**src/rtl/wide_add_seq_if.sv**
```systemverilog
// -----------------------------------------------------------------------------
// wide_add_seq_if
//
// Purpose: bundles the signals of the wide_add_seq block. It carries the
// operand handshake, the result handshake, and the narrow adder side-channel
// that the sequencer drives/consumes.
//
// Optional feature macro: WIDE_ADD_OVF_EN. When defined, the out_ovf signal
// exists and appears in both modports.
//
// Signals:
//   in_valid  / in_ready        operand handshake
//   in_a, in_b [W-1:0], in_cin  operands and carry into word 0
//   add_a, add_b [N-1:0]        word slice driven to the external adder
//   add_cin                     carry driven to the external adder
//   add_sum [N-1:0], add_cout   combinational adder result
//   out_valid / out_ready       result handshake
//   out_sum [W-1:0], out_cout   wide result
//   out_ovf                     signed overflow (WIDE_ADD_OVF_EN only)
//
// Modports:
//   slave  - the sequencer (accepts operands, produces results, drives adder)
//   master - the environment around it (requester, consumer and adder)
// -----------------------------------------------------------------------------
interface wide_add_seq_if #(
  parameter int N     = 8,
  parameter int WORDS = 4
);
  localparam int W = N * WORDS;

  logic         in_valid;
  logic         in_ready;
  logic [W-1:0] in_a;
  logic [W-1:0] in_b;
  logic         in_cin;

  logic [N-1:0] add_a;
  logic [N-1:0] add_b;
  logic         add_cin;
  logic [N-1:0] add_sum;
  logic         add_cout;

  logic         out_valid;
  logic         out_ready;
  logic [W-1:0] out_sum;
  logic         out_cout;
`ifdef WIDE_ADD_OVF_EN
  logic         out_ovf;
`endif

`ifdef WIDE_ADD_OVF_EN
  modport slave (
    input  in_valid, in_a, in_b, in_cin, add_sum, add_cout, out_ready,
    output in_ready, add_a, add_b, add_cin, out_valid, out_sum, out_cout,
    output out_ovf
  );

  modport master (
    output in_valid, in_a, in_b, in_cin, add_sum, add_cout, out_ready,
    input  in_ready, add_a, add_b, add_cin, out_valid, out_sum, out_cout,
    input  out_ovf
  );
`else
  modport slave (
    input  in_valid, in_a, in_b, in_cin, add_sum, add_cout, out_ready,
    output in_ready, add_a, add_b, add_cin, out_valid, out_sum, out_cout
  );

  modport master (
    output in_valid, in_a, in_b, in_cin, add_sum, add_cout, out_ready,
    input  in_ready, add_a, add_b, add_cin, out_valid, out_sum, out_cout
  );
`endif

endinterface

```
**src/rtl/wide_add_seq.sv**
```systemverilog
// -----------------------------------------------------------------------------
// wide_add_seq
//
// Purpose: performs a WORDS x N-bit addition by streaming N-bit word slices,
// least significant first, through an external N-bit carry-chain adder and
// chaining the carry between words. One word is processed per clock.
//
// Optional feature macro: WIDE_ADD_OVF_EN. When defined, a two's-complement
// overflow flag (out_ovf) is produced alongside the wide sum. When undefined
// the flag and its logic are absent; everything else is identical.
//
// Parameters:
//   N     - adder word width in bits
//   WORDS - number of words per operand (must be >= 2); W = N*WORDS
//
// Ports:
//   clk  - sole clock, rising edge
//   rst  - asynchronous, active-high reset
//   bus  - wide_add_seq_if.slave:
//            in_valid/in_ready/in_a/in_b/in_cin    operand handshake
//            add_a/add_b/add_cin -> adder, add_sum/add_cout <- adder
//            out_valid/out_ready/out_sum/out_cout  result handshake
//            out_ovf                               (WIDE_ADD_OVF_EN only)
//
// Behaviour summary:
//   IDLE : in_ready=1. An edge with in_valid=1 latches the operands, loads the
//          carry with in_cin, clears idx and enters RUN.
//   RUN  : one word per edge; the partial sum slice and carry are captured.
//          The edge at idx=WORDS-1 captures the final carry and enters DONE.
//   DONE : out_valid=1 with the result held until an edge with out_ready=1.
//   Latency from accept edge to out_valid is WORDS edges; the minimum
//   initiation interval is WORDS+2 cycles.
// -----------------------------------------------------------------------------
module wide_add_seq #(
  parameter int N     = 8,
  parameter int WORDS = 4
) (
  input  logic             clk,
  input  logic             rst,
  wide_add_seq_if.slave    bus
);

  localparam int W     = N * WORDS;
  localparam int IDX_W = (WORDS > 1) ? $clog2(WORDS) : 1;
  localparam logic [IDX_W-1:0] LAST_IDX = IDX_W'(WORDS - 1);

  typedef enum logic [1:0] {
    IDLE = 2'd0,
    RUN  = 2'd1,
    DONE = 2'd2
  } state_t;

  state_t           state;
  logic [IDX_W-1:0] idx;
  logic             carry;

  // Operand copies taken on the accept edge; later input changes are ignored.
  logic [W-1:0]     a_p0;
  logic [W-1:0]     b_p0;

  logic [W-1:0]     sum_reg;
  logic             cout_reg;
  logic             in_ready_reg;
  logic             out_valid_reg;
`ifdef WIDE_ADD_OVF_EN
  logic             ovf_reg;
`endif

  // Selects word i of a W-bit vector.
  function automatic logic [N-1:0] word_of(input logic [W-1:0]     vec,
                                           input logic [IDX_W-1:0] i);
    return vec[i*N +: N];
  endfunction

`ifdef WIDE_ADD_OVF_EN
  // Two's-complement overflow of the top word: carry out of the MSB XOR the
  // carry into the MSB. The carry into the MSB is recovered from the sum bit
  // and the two operand bits at that position.
  function automatic logic signed_ovf(input logic cout,
                                      input logic sum_msb,
                                      input logic a_msb,
                                      input logic b_msb);
    return cout ^ (sum_msb ^ a_msb ^ b_msb);
  endfunction
`endif

  // ---------------------------------------------------------------------------
  // Operand capture (data only, no reset needed)
  // ---------------------------------------------------------------------------
  always_ff @(posedge clk) begin
    if (state == IDLE && bus.in_valid) begin
      a_p0 <= bus.in_a;
      b_p0 <= bus.in_b;
    end
  end

  // ---------------------------------------------------------------------------
  // Adder drive: decoded only from registered state, idx, carry and the
  // operand copies, so nothing on in_* reaches add_* combinationally.
  // ---------------------------------------------------------------------------
  always_comb begin
    bus.add_a   = '0;
    bus.add_b   = '0;
    bus.add_cin = 1'b0;
    if (state == RUN) begin
      bus.add_a   = word_of(a_p0, idx);
      bus.add_b   = word_of(b_p0, idx);
      bus.add_cin = carry;
    end
  end

  // ---------------------------------------------------------------------------
  // Sequencer FSM with registered handshake outputs
  // ---------------------------------------------------------------------------
  always_ff @(posedge clk or posedge rst) begin
    if (rst) begin
      state         <= IDLE;
      idx           <= '0;
      carry         <= 1'b0;
      sum_reg       <= '0;
      cout_reg      <= 1'b0;
      in_ready_reg  <= 1'b1;
      out_valid_reg <= 1'b0;
`ifdef WIDE_ADD_OVF_EN
      ovf_reg       <= 1'b0;
`endif
    end else begin
      case (state)
        IDLE: begin
          if (bus.in_valid) begin
            idx          <= '0;
            carry        <= bus.in_cin;
            in_ready_reg <= 1'b0;
            state        <= RUN;
          end
        end

        RUN: begin
          sum_reg[idx*N +: N] <= bus.add_sum;
          carry               <= bus.add_cout;
          if (idx == LAST_IDX) begin
            // idx is left at its last value rather than wrapping; it is
            // reloaded on the next accept.
            cout_reg      <= bus.add_cout;
`ifdef WIDE_ADD_OVF_EN
            ovf_reg       <= signed_ovf(bus.add_cout, bus.add_sum[N-1],
                                        bus.add_a[N-1], bus.add_b[N-1]);
`endif
            out_valid_reg <= 1'b1;
            state         <= DONE;
          end else begin
            idx <= idx + 1'b1;
          end
        end

        DONE: begin
          // in_ready is raised on the handshake edge, so a new accept can
          // only occur on the following edge.
          if (bus.out_ready) begin
            out_valid_reg <= 1'b0;
            in_ready_reg  <= 1'b1;
            state         <= IDLE;
          end
        end

        default: begin
          out_valid_reg <= 1'b0;
          in_ready_reg  <= 1'b1;
          state         <= IDLE;
        end
      endcase
    end
  end

  assign bus.in_ready  = in_ready_reg;
  assign bus.out_valid = out_valid_reg;
  assign bus.out_sum   = sum_reg;
  assign bus.out_cout  = cout_reg;
`ifdef WIDE_ADD_OVF_EN
  assign bus.out_ovf   = ovf_reg;
`endif

endmodule
```
**src/flat_wrapper.sv**
```systemverilog
// flat-port wrapper written by rule: the top's interface ports become plain ports
module wide_add_seq_flat 
#(
  parameter int N     = 8,
  parameter int WORDS = 4
)
  (clk, rst, bus_in_valid, bus_in_a, bus_in_b, bus_in_cin, bus_add_sum, bus_add_cout, bus_out_ready, bus_in_ready, bus_add_a, bus_add_b, bus_add_cin, bus_out_valid, bus_out_sum, bus_out_cout);
  wide_add_seq_if #(.N(N), .WORDS(WORDS)) bus_i ();
  input  logic clk;
  input  logic rst;
  input wire logic [$bits(bus_i.in_valid)-1:0] bus_in_valid;
  input wire logic [$bits(bus_i.in_a)-1:0] bus_in_a;
  input wire logic [$bits(bus_i.in_b)-1:0] bus_in_b;
  input wire logic [$bits(bus_i.in_cin)-1:0] bus_in_cin;
  input wire logic [$bits(bus_i.add_sum)-1:0] bus_add_sum;
  input wire logic [$bits(bus_i.add_cout)-1:0] bus_add_cout;
  input wire logic [$bits(bus_i.out_ready)-1:0] bus_out_ready;
  output wire logic [$bits(bus_i.in_ready)-1:0] bus_in_ready;
  output wire logic [$bits(bus_i.add_a)-1:0] bus_add_a;
  output wire logic [$bits(bus_i.add_b)-1:0] bus_add_b;
  output wire logic [$bits(bus_i.add_cin)-1:0] bus_add_cin;
  output wire logic [$bits(bus_i.out_valid)-1:0] bus_out_valid;
  output wire logic [$bits(bus_i.out_sum)-1:0] bus_out_sum;
  output wire logic [$bits(bus_i.out_cout)-1:0] bus_out_cout;
  assign bus_i.in_valid = bus_in_valid;
  assign bus_i.in_a = bus_in_a;
  assign bus_i.in_b = bus_in_b;
  assign bus_i.in_cin = bus_in_cin;
  assign bus_i.add_sum = bus_add_sum;
  assign bus_i.add_cout = bus_add_cout;
  assign bus_i.out_ready = bus_out_ready;
  assign bus_in_ready = bus_i.in_ready;
  assign bus_add_a = bus_i.add_a;
  assign bus_add_b = bus_i.add_b;
  assign bus_add_cin = bus_i.add_cin;
  assign bus_out_valid = bus_i.out_valid;
  assign bus_out_sum = bus_i.out_sum;
  assign bus_out_cout = bus_i.out_cout;
  wide_add_seq #(.N(N), .WORDS(WORDS)) u_core (.clk(clk), .rst(rst), .bus(bus_i));
endmodule
```
**config.mk**
```make
export PLATFORM = ihp-sg13g2
export DESIGN_NAME = wide_add_seq_flat
export DESIGN_NICKNAME = d
export VERILOG_FILES = /design/src/rtl/wide_add_seq_if.sv /design/src/rtl/wide_add_seq.sv /design/src/flat_wrapper.sv
export SDC_FILE = /design/constraint.sdc
export NUM_CORES = 1
export LEC_CHECK = 0
export CORE_ASPECT_RATIO = 1.25
export CORE_MARGIN = 20
export CORE_UTILIZATION = 61
export CTS_CLUSTER_DIAMETER = 60
export CTS_CLUSTER_SIZE = 6
export DETAILED_ROUTE_END_ITERATION = 8
export DONT_BUFFER_PORTS = 1
export HOLD_SLACK_MARGIN = 0.06
export PLACE_DENSITY = 0.83
export SYNTH_ARGS = -nofsm -noshare
export SYNTH_HDL_FRONTEND = slang
export SYNTH_SLANG_ARGS = --single-unit
export TNS_END_PERCENT = 50
```
**constraint.sdc**
```tcl
create_clock -name clk -period 1.4 [get_ports clk]
set_input_delay 0.07 -clock clk [delete_from_list [all_inputs] [get_ports clk]]
set_output_delay 0.07 -clock clk [all_outputs]
set_load 0.005 [all_outputs]
```
==> results.py, run 1 <==
metrics = {
    "floorplanning": {
        "pin_count": 130,
        "die_w_um": 144.7,
        "core.rowCount": 33,
        "start_util_pct": 64.35,
        "fp.dieH_um": 170.9,
        "die_area_sq_mm": 0.02473,
        "core_sq_mm": 0.01299,
        "tap_cells": 0,
    },
    "grt": {
        "grt_pass1_vias": 3367,
        "grt_max_degree": 17,
        "grt_pass1_wl_um": 26370,
        "grt-ovfl-total": 0,
        "grt.total_usage_pct": 9.835,
        "antenna_found_initial": 0,
    },
    "routing": {
        "drt-total-wl_um": 17350,
        "drcViolationCount": 0,
        "antenna_left": 0,
        "routed_via_density": 6.037,
        "first_iter_violations": 155,
        "vias": 3133,
        "first_pass_iters": 4,
        "drt-wirelength-per-cell_um": 33.42,
    },
    "timing": {
        "skew_ns": 0.002144,
        "period_minus_slack_ns": 1.298,
        "setup_viol": 0,
        "rsz0062_at_grt": "no",
        "slew_headroom_pct": 88.82,
        "timing.fmax_ghz": 0.7705,
        "tightest_slew_ns": 0.2804,
        "finalHoldViolCount": 0,
        "finalCritPeriodShare_pct": 92.71,
        "drv_fanout": 1,
        "drv_slew": 0,
        "final.setup.tns_ns": 0,
    },
    "worst_setup_path": {
        "crit_required_ns": 1.33,
        "timing.rr.start": "u_core.state[1]",
        "critical_path.startpoint_type": "register",
        "critPathMaxFanout": 8,
        "cp.arrival_ns": 1.23,
        "crit_type": "reg2out",
        "cp-end-kind": "output port",
        "startpoint": "u_core.idx[1]",
    },
    "run_status": {
        "violations": "fanout limit",
        "outcome": "finished, violations left",
    },
    "min_path": {
        "hold_path.class": "in2reg",
        "holdCritStartpoint": "bus_in_a[11]",
    },
    "final_layout": {
        "num-nets-final": 591,
        "drive_gt1_share_pct": 8.285,
        "fillCellCount": 404,
        "area_growth_pct": 26.74,
        "stdcell_area_sq_mm": 0.01060,
        "post-route-util_pct": 81.55,
        "multi_input_area_sq_mm": 0.002936,
        "regArea_sq_mm": 0.005098,
        "diodes": 0,
    },
    "placed_design": {
        "numPortBuffers": 0,
        "place_hpwl_um": 11900,
        "gp_congestion": 0.5635,
        "placed_area_sq_mm": 0.008825,
    },
    "power_and_ir_drop": {
        "leakagePower_nw": 253.1,
        "power_density_mw_per_mm2": 1108,
        "irDropWorstVdd_uv": 8893,
        "finalPower_mw": 11.74,
    },
    "clock_network": {
        "clk_pin_slew_worst_paths_ns": 0.04,
        "cts_tree": "built",
        "clock_sinks": 104,
        "cts_buffer_depth": 2,
        "cts_root_buffer": "buf_4",
        "cts_buffers": 17,
        "clk_latency_ns": 0.34,
        "htreeDepth": 4,
    },
    "synthesis": {
        "synth_cells": 337,
        "yosys_warnings": 1,
        "synth_seq_area_share_pct": 60.94,
        "synth.cell_area_sq_mm": 0.008361,
        "syn_area_per_cell_sq_um": 24.81,
        "synth_cell_types": 26,
        "ys_seq_elements": 104,
    },
    "flow_run": {
        "maxCapViolCount": 0,
    },
}
[metal layers]
layer | up-vias | track usage (%) | wire [um]
Metal1 | 1556 | - | -
Metal2 | 1483 | 27.84 | 9714
Metal5 | - | 0 | 0
Metal3 | 94 | 13.52 | 7129
Metal4 | 0 | 0 | 502
[synthesized netlist by cell type]
cell type / count / share of area [%]
a21o_1: 1 / 0.15
a21oi_1: 17 / 1.8
a22oi_1: 2 / 0.26
and2_1: 19 / 2.1
and3_1: 1 / 0.15
buf_1: 6 / 0.52
buf_2: 4 / 0.43
buf_4: 3 / 0.52
buf_8: 7 / 2.0
dfrbpq_1: 104 / 61
inv_1: 3 / 0.20
inv_2: 1 / 0.087
inv_4: 1 / 0.13
mux2_1: 113 / 25
nand2_1: 1 / 0.087
nand2b_1: 16 / 1.7
nand2b_2: 1 / 0.17
nand3b_1: 2 / 0.30
nor2_1: 5 / 0.43
nor2b_1: 3 / 0.33
nor2b_2: 2 / 0.30
nor3_1: 2 / 0.22
nor4_2: 1 / 0.26
o21ai_1: 20 / 2.2
or2_1: 1 / 0.11
tiehi: 1 / 0.087
[where the power goes]
group          internal (mW)  switching, mW  total (mW)
clock                  0.880          0.708        1.59
sequential              6.10          0.712        6.82
combinational           1.99           1.34        3.33
total                   8.97           2.76        11.7
[layout make-up]
| class | instances | area share (%) |
|---|---|---|
| clock buffer | 17 | 3.699 |
| clock inverter | 8 | 0.4110 |
| inverter | 5 | 0.3253 |
| multi-input combinational | 207 | 27.71 |
| sequential | 104 | 48.12 |
| tie | 64 | 4.384 |
| timing repair buffer | 114 | 15.36 |
[cells in the final DEF (no fill, tap or decap), types with 2 or more instances in the layout]
cell           count
a22oi_1            2
nor3_1             2
nor2_1             5
o21ai_1           20
a21oi_1           17
nand3b_1           2
tiehi             64
nor2b_1            3
buf_8             19
dfrbpq_1         102
buf_2             12
inv_1             11
and2_1            19
mux2_1           113
nor2b_2            2
nand2b_1          16
buf_1             18
buf_4              4
dfrbpq_2           2
dlygate4sd3_1     78
[stage by stage]
step	std cells	hold WS [ns]	setup WS, ns
6_report	519	0.2242	0.1021
5_1_grt	519	0.2007	0.005474
4_1_cts	516	0.2021	0.02014
3_5_place_dp	413	0.2003	0.2043
3_3_place_gp	413	0.1981	0.2362
2_1_floorplan	400	0.1929	0.4057
[repair_timing]
action,CTS,global route
pin swaps,0,4
setup endpoints to repair,11,16
hold buffers,78,0
endpoints found under the hold margin,105,0
setup buffers,0,3
gates resized for setup,4,10
[worst max-delay path: stages, from the launching register on]
cell      delay (ns)
dfrbpq_2        0.25
inv_4           0.06
buf_2           0.14
buf_2           0.16
a21oi_1         0.10
o21ai_1         0.18
[cell families after synthesis]
kind of cell / count (synthesis) / share of synthesized area [%]
simple gates: 54 / 6.163
flops: 104 / 60.94
mux: 113 / 24.52
buf+inv: 25 / 3.863
other cells: 1 / 0.08681
compound gates: 40 / 4.426
[worst paths after layout]
| check | to | slack, ns | cells after the start |
|---|---|---|---|
| max in group asynchronous | u_core.state[1] | 0.73 | 3 |
| worst min-delay path | u_core.a_p0[11] | 0.22 | 2 |
| worst min register to register | u_core.a_p0[8] | 0.32 | 1 |
| worst max register to register | u_core.a_p0[0] | 0.20 | 5 |
| min in group asynchronous | u_core.bus.out_sum[24] | 0.37 | 2 |
| worst max-delay path | bus_add_b[1] | 0.10 | 5 |
No activity file was read; power rests on OpenSTA's default activity.
==> run 2: changes to the inputs <==
Settings changed: CORE_UTILIZATION 61 to 63, CTS_BUF_LIST set to sg13g2_buf_8, PLACE_DENSITY 0.83 to 0.86.
==> run 2 against run 1 <==
- the flow still finishes with violations (fanout limit)
- final area is 0.57% lower
- register-to-register slack worse by 0.03 ns
- via count is 1.7% lower
- critical path depth stayed put
- worst hold slack worse by 0.14 ns
- critical endpoint is now bus_add_a[5]
- largest power group unchanged
- sequential power hardly changed
- first-iteration DRC count is 21% higher
==> results.py, run 2 (same netlist as run 1, synthesis figures left out) <==
metrics = {
    "floorplanning": {
        "start_util_pct": 65.25,
        "core.rowCount": 33,
        "core_sq_mm": 0.01281,
        "fp.dieH_um": 168.8,
        "pin_count": 130,
        "die_area_sq_mm": 0.02415,
        "tap_cells": 0,
        "die_w_um": 143.0,
    },
    "worst_setup_path": {
        "slowest_stage": "dfrbpq_1",
        "crit_type": "reg2out",
        "crit_chain": "nand3b_1 > buf_1 > buf_1 > nand2b_1 > o21ai_1",
        "cp-end-kind": "output port",
        "critical_path.startpoint_type": "register",
        "critPathTopFamily": "buffers and inverters",
        "crit_buf_inv": 2,
        "critPathMaxFanout": 8,
        "cp.arrival_ns": 1.22,
        "crit_required_ns": 1.33,
        "slowest_delay_ns": 0.27,
        "cpMostUsedCell": "buf_1",
    },
    "timing": {
        "drv_fanout": 1,
        "timing.fmax_ghz": 0.7774,
        "drv_slew": 0,
        "finalCritPeriodShare_pct": 91.88,
        "slew_headroom_pct": 87.78,
        "tightest_slew_ns": 0.3065,
        "skew_ns": 0.005527,
        "finalHoldViolCount": 0,
        "period_minus_slack_ns": 1.286,
        "setup_viol": 0,
        "rsz0062_at_grt": "no",
        "final.setup.tns_ns": 0,
    },
    "final_layout": {
        "drive_gt1_share_pct": 5.985,
        "regArea_sq_mm": 0.005095,
        "num-nets-final": 590,
        "diodes": 0,
        "layout.cells.most_common": "mux2_1",
        "final_cell_mix": "mux2_1 (113), dfrbpq_1 (104), dlygate4sd3_1 (77)",
        "area_growth_pct": 26.02,
        "fillCellCount": 381,
        "multi_input_area_sq_mm": 0.002936,
        "stdcell_area_sq_mm": 0.01054,
        "post-route-util_pct": 82.23,
    },
    "placed_design": {
        "gp_congestion": 0.5383,
        "numPortBuffers": 0,
        "placed_area_sq_mm": 0.008829,
        "place_hpwl_um": 11510,
    },
    "routing": {
        "antenna_left": 0,
        "routed_via_density": 5.944,
        "drt-total-wl_um": 17300,
        "metal4_wirelength_um": 592,
        "drt-wirelength-per-cell_um": 33.40,
        "drcViolationCount": 0,
        "first_pass_iters": 4,
        "wl_metal2_um": 10000,
        "dr_wl_metal3_um": 6707,
        "vias": 3079,
        "first_iter_violations": 187,
    },
    "grt": {
        "grt_max_degree": 17,
        "grt.total_usage_pct": 9.990,
        "grt-ovfl-total": 0,
        "antenna_found_initial": 0,
        "grt_pass1_vias": 3304,
        "grt_pass1_wl_um": 25880,
    },
    "clock_network": {
        "clk_latency_ns": 0.23,
        "cts_tree": "built",
        "clock_sinks": 104,
        "htreeDepth": 4,
        "cts_buffers": 17,
        "clk_pin_slew_worst_paths_ns": 0.03,
        "cts_root_buffer": "buf_8",
        "cts_setup_buffers": 0,
        "cts_buffer_depth": 2,
    },
    "min_path": {
        "hold_path.class": "in2async",
    },
    "run_status": {
        "outcome": "finished, violations left",
        "violations": "fanout limit",
    },
    "power_and_ir_drop": {
        "power_density_mw_per_mm2": 1107,
        "leakagePower_nw": 246.9,
        "irDropWorstVdd_uv": 12200,
    },
    "flow_run": {
        "maxCapViolCount": 0,
    },
}
-- run 2: power breakdown --
group	switching (mW)	internal, mW
logic	1.35	1.91
clock network	0.704	0.902
registers	0.695	6.10
-- run 2: timing repair --
| action | 4_1_cts | 5_1_grt |
|---|---|---|
| setup endpoints to repair | 0 | 4 |
| hold buffers | 77 | 0 |
| resized for setup | 0 | 3 |
| hold endpoints to repair | 102 | 0 |
-- run 2: area by class of cell --
class,instances,share of cell area (%)
inverters,5,0.3272
clock buffers,17,3.806
flip-flops and latches,104,48.36
tie cells,64,4.408
clock inverters,8,0.4133
repair buffers,113,14.83
multi-input cells,207,27.86
-- run 2: stage by stage --
step	total power [mW]	hold WS [ns]	setup slack, ns	std cells
finish	11.66	0.08736	0.1137	518
floorplan	9.115	0.1929	0.4057	400
global placement	9.662	0.1999	0.2557	416
global route	12.19	0.07191	0.02458	518
CTS	11.55	0.07711	0.08718	518
detailed placement	9.795	0.2004	0.2137	416
-- run 2: worst paths after layout --
kind	slack (ns)	startpoint	depth (start not counted)	endpoint
setup / recovery	0.11	u_core.state[0]	5	bus_add_a[5]
hold / removal	0.09	rst	1	u_core.bus.out_sum[5]
setup reg to reg	0.17	u_core.state[1]	5	u_core.b_p0[0]
hold reg to reg	0.32	u_core.a_p0[15]	1	u_core.a_p0[15]
max in group asynchronous	0.85	rst	3	u_core.bus.out_sum[9]
min in group clk	0.09	bus_in_valid	3	u_core.bus.in_ready
-- run 2: metal layers --
| metal | part of all wire (%) | vias to the layer above | GRT usage (%) |
|---|---|---|---|
| Metal1 | - | 1561 | - |
| Metal2 | 58 | 1420 | 27.26 |
| Metal3 | 39 | 98 | 13.87 |
| Metal4 | 3.4 | 0 | 0.2852 |
| Metal5 | 0 | - | 0 |
==> run 3: changes to the inputs <==
Settings changed: CORE_ASPECT_RATIO 1.25 to 1.75.
==> run 3 against run 2 <==
- via count decreased by 2.8%
- wire length fell by 2.0%
- cell count down 0.39%
- sequential share of layout area up 0.10 points
- largest power group unchanged
- power is 0.52% lower
- final area is 0.21% lower
- the flow still finishes with violations (fanout limit)
- first-iteration DRC count shrank 32%
==> results.py, run 3 (same netlist as run 1, synthesis figures left out) <==
metrics = {
    "final_layout": {
        "num-nets-final": 588,
        "layout.cells.most_common": "mux2_1",
        "drive_gt1_share_pct": 6.202,
        "fillCellCount": 365,
        "final_cell_mix": "mux2_1 (113), dfrbpq_1 (104), dlygate4sd3_1 (77)",
        "area_growth_pct": 25.76,
        "diodes": 0,
    },
    "flow_run": {
        "maxCapViolCount": 0,
    },
    "routing": {
        "metal4_wirelength_um": 278,
        "wl_metal2_um": 9754,
        "antenna_left": 0,
        "vias": 2994,
        "drt-total-wl_um": 16950,
        "routed_via_density": 5.802,
        "first_pass_iters": 4,
        "dr.max_layer_used": "Metal4",
        "drcViolationCount": 0,
        "drt-wirelength-per-cell_um": 32.84,
        "dr_wl_metal3_um": 6914,
        "first_iter_violations": 128,
    },
    "grt": {
        "grt_pass1_vias": 3239,
        "grt.total_usage_pct": 9.809,
        "grt_max_degree": 17,
        "grt-ovfl-total": 0,
        "antenna_found_initial": 0,
        "grt_pass1_wl_um": 25230,
    },
    "floorplanning": {
        "core.rowCount": 39,
        "fp.dieH_um": 192.4,
        "tap_cells": 0,
        "die_w_um": 127.1,
        "start_util_pct": 65.28,
        "die_area_sq_mm": 0.02445,
        "pin_count": 130,
        "core_sq_mm": 0.01281,
    },
    "clock_network": {
        "clock_sinks": 104,
        "htreeDepth": 4,
        "cts_setup_buffers": 0,
        "clk_pin_slew_worst_paths_ns": 0.03,
        "cts_buffers": 17,
        "cts_tree": "built",
        "cts_buffer_depth": 2,
        "clk_latency_ns": 0.23,
        "cts_root_buffer": "buf_8",
    },
    "worst_setup_path": {
        "crit_chain": "nand3b_1 > buf_1 > nand2b_1 > o21ai_1",
        "critPathMaxFanout": 8,
        "crit_required_ns": 1.33,
        "r2r-end": "u_core.a_p0[24]",
        "startpoint": "u_core.state[0]",
        "r2r_cells": 5,
        "reg2reg_slack_ns": 0.21,
        "crit_type": "reg2out",
        "slowest_delay_ns": 0.26,
        "slowest_stage": "dfrbpq_1",
        "cp-end-kind": "output port",
        "cp.arrival_ns": 1.22,
        "timing.rr.start": "u_core.state[1]",
        "critical_path.startpoint_type": "register",
    },
    "timing": {
        "tightest_slew_ns": 0.2755,
        "drv_fanout": 1,
        "finalHoldViolCount": 0,
        "setup_viol": 0,
        "skew_ns": 0.003204,
        "final.setup.tns_ns": 0,
        "rsz0062_at_grt": "no",
        "finalCritPeriodShare_pct": 92.00,
        "drv_slew": 0,
        "period_minus_slack_ns": 1.288,
        "slew_headroom_pct": 89.01,
        "timing.fmax_ghz": 0.7764,
    },
    "placed_design": {
        "place_hpwl_um": 12120,
        "gp_congestion": 0.5485,
        "numPortBuffers": 0,
    },
    "min_path": {
        "hold_path.class": "in2async",
    },
    "power_and_ir_drop": {
        "irDropWorstVdd_uv": 7930,
        "finalPower_mw": 11.60,
        "leakagePower_nw": 251.1,
        "power_density_mw_per_mm2": 1103,
    },
    "run_status": {
        "outcome": "finished, violations left",
        "violations": "fanout limit",
    },
}
## run 3: cell types whose count changed in the layout (fill, tap and decap cells not counted)
cell	delta
buf_4	+1
buf_8	-1
buf_1	-3
buf_2	+1
## run 3: power breakdown
group	internal (mW)	total, mW	switching [mW]
clock network	0.902	1.59	0.687
logic	1.90	3.23	1.33
registers	6.10	6.78	0.679
## run 3: metrics by stage
stage / utilization (%) / worst slack [ns] / cells / hold slack, ns / area (sq um)
after floorplan: - / 0.4057 / 400 / 0.1929 / 8818
after global placement: 68.76 / 0.2626 / 414 / 0.1986 / 8807
after detailed placement: 68.76 / 0.2237 / 414 / 0.2003 / 8807
after CTS: 82.07 / 0.08010 / 516 / 0.1041 / 10510
after global routing: 82.09 / 0.002374 / 516 / 0.1164 / 10510
final: 82.09 / 0.1120 / 516 / 0.1170 / 10510
## run 3: routing by layer
metal | GRT usage [%] | vias to the layer above
Metal5 | 0 | -
Metal4 | 0.09634 | 0
Metal3 | 13.52 | 52
Metal1 | - | 1560
Metal2 | 27.30 | 1382
## run 3: worst max-delay path by stage
stage,endpoint,cells after the start
finish,bus_add_a[4],4
global route,bus_add_a[4],4
CTS,bus_add_b[3],5
detailed placement,u_core.bus.out_sum[14],4
global placement,u_core.b_p0[19],5
floorplan,u_core.bus.out_sum[16],3
## run 3: worst max-delay path, delay by kind of cell, from the launching register on
kind / cells / cell delay, ns
buffers and inverters: 1 / 0.21
AO/OA/AOI/OAI: 1 / 0.10
AND/OR/NAND/NOR: 2 / 0.42
flip-flops: 1 / 0.26
## run 3: final cells by class
cell class / instances / area, sq um / area share (%)
clock inverters: 8 / 43.55 / 0.4142
flip-flops and latches: 104 / 5095 / 48.46
clock buffers: 17 / 401.0 / 3.814
multi-input cells: 207 / 2936 / 27.92
tie cells: 64 / 464.5 / 4.418
repair buffers: 111 / 1540 / 14.65
inverters: 5 / 34.47 / 0.3279
## run 3: timing repair
item	4_1_cts	5_1_grt
resized for setup	1	2
hold buffers	77	0
setup endpoints to repair	1	2
endpoints found under the hold margin	102	0
pin swaps	0	1
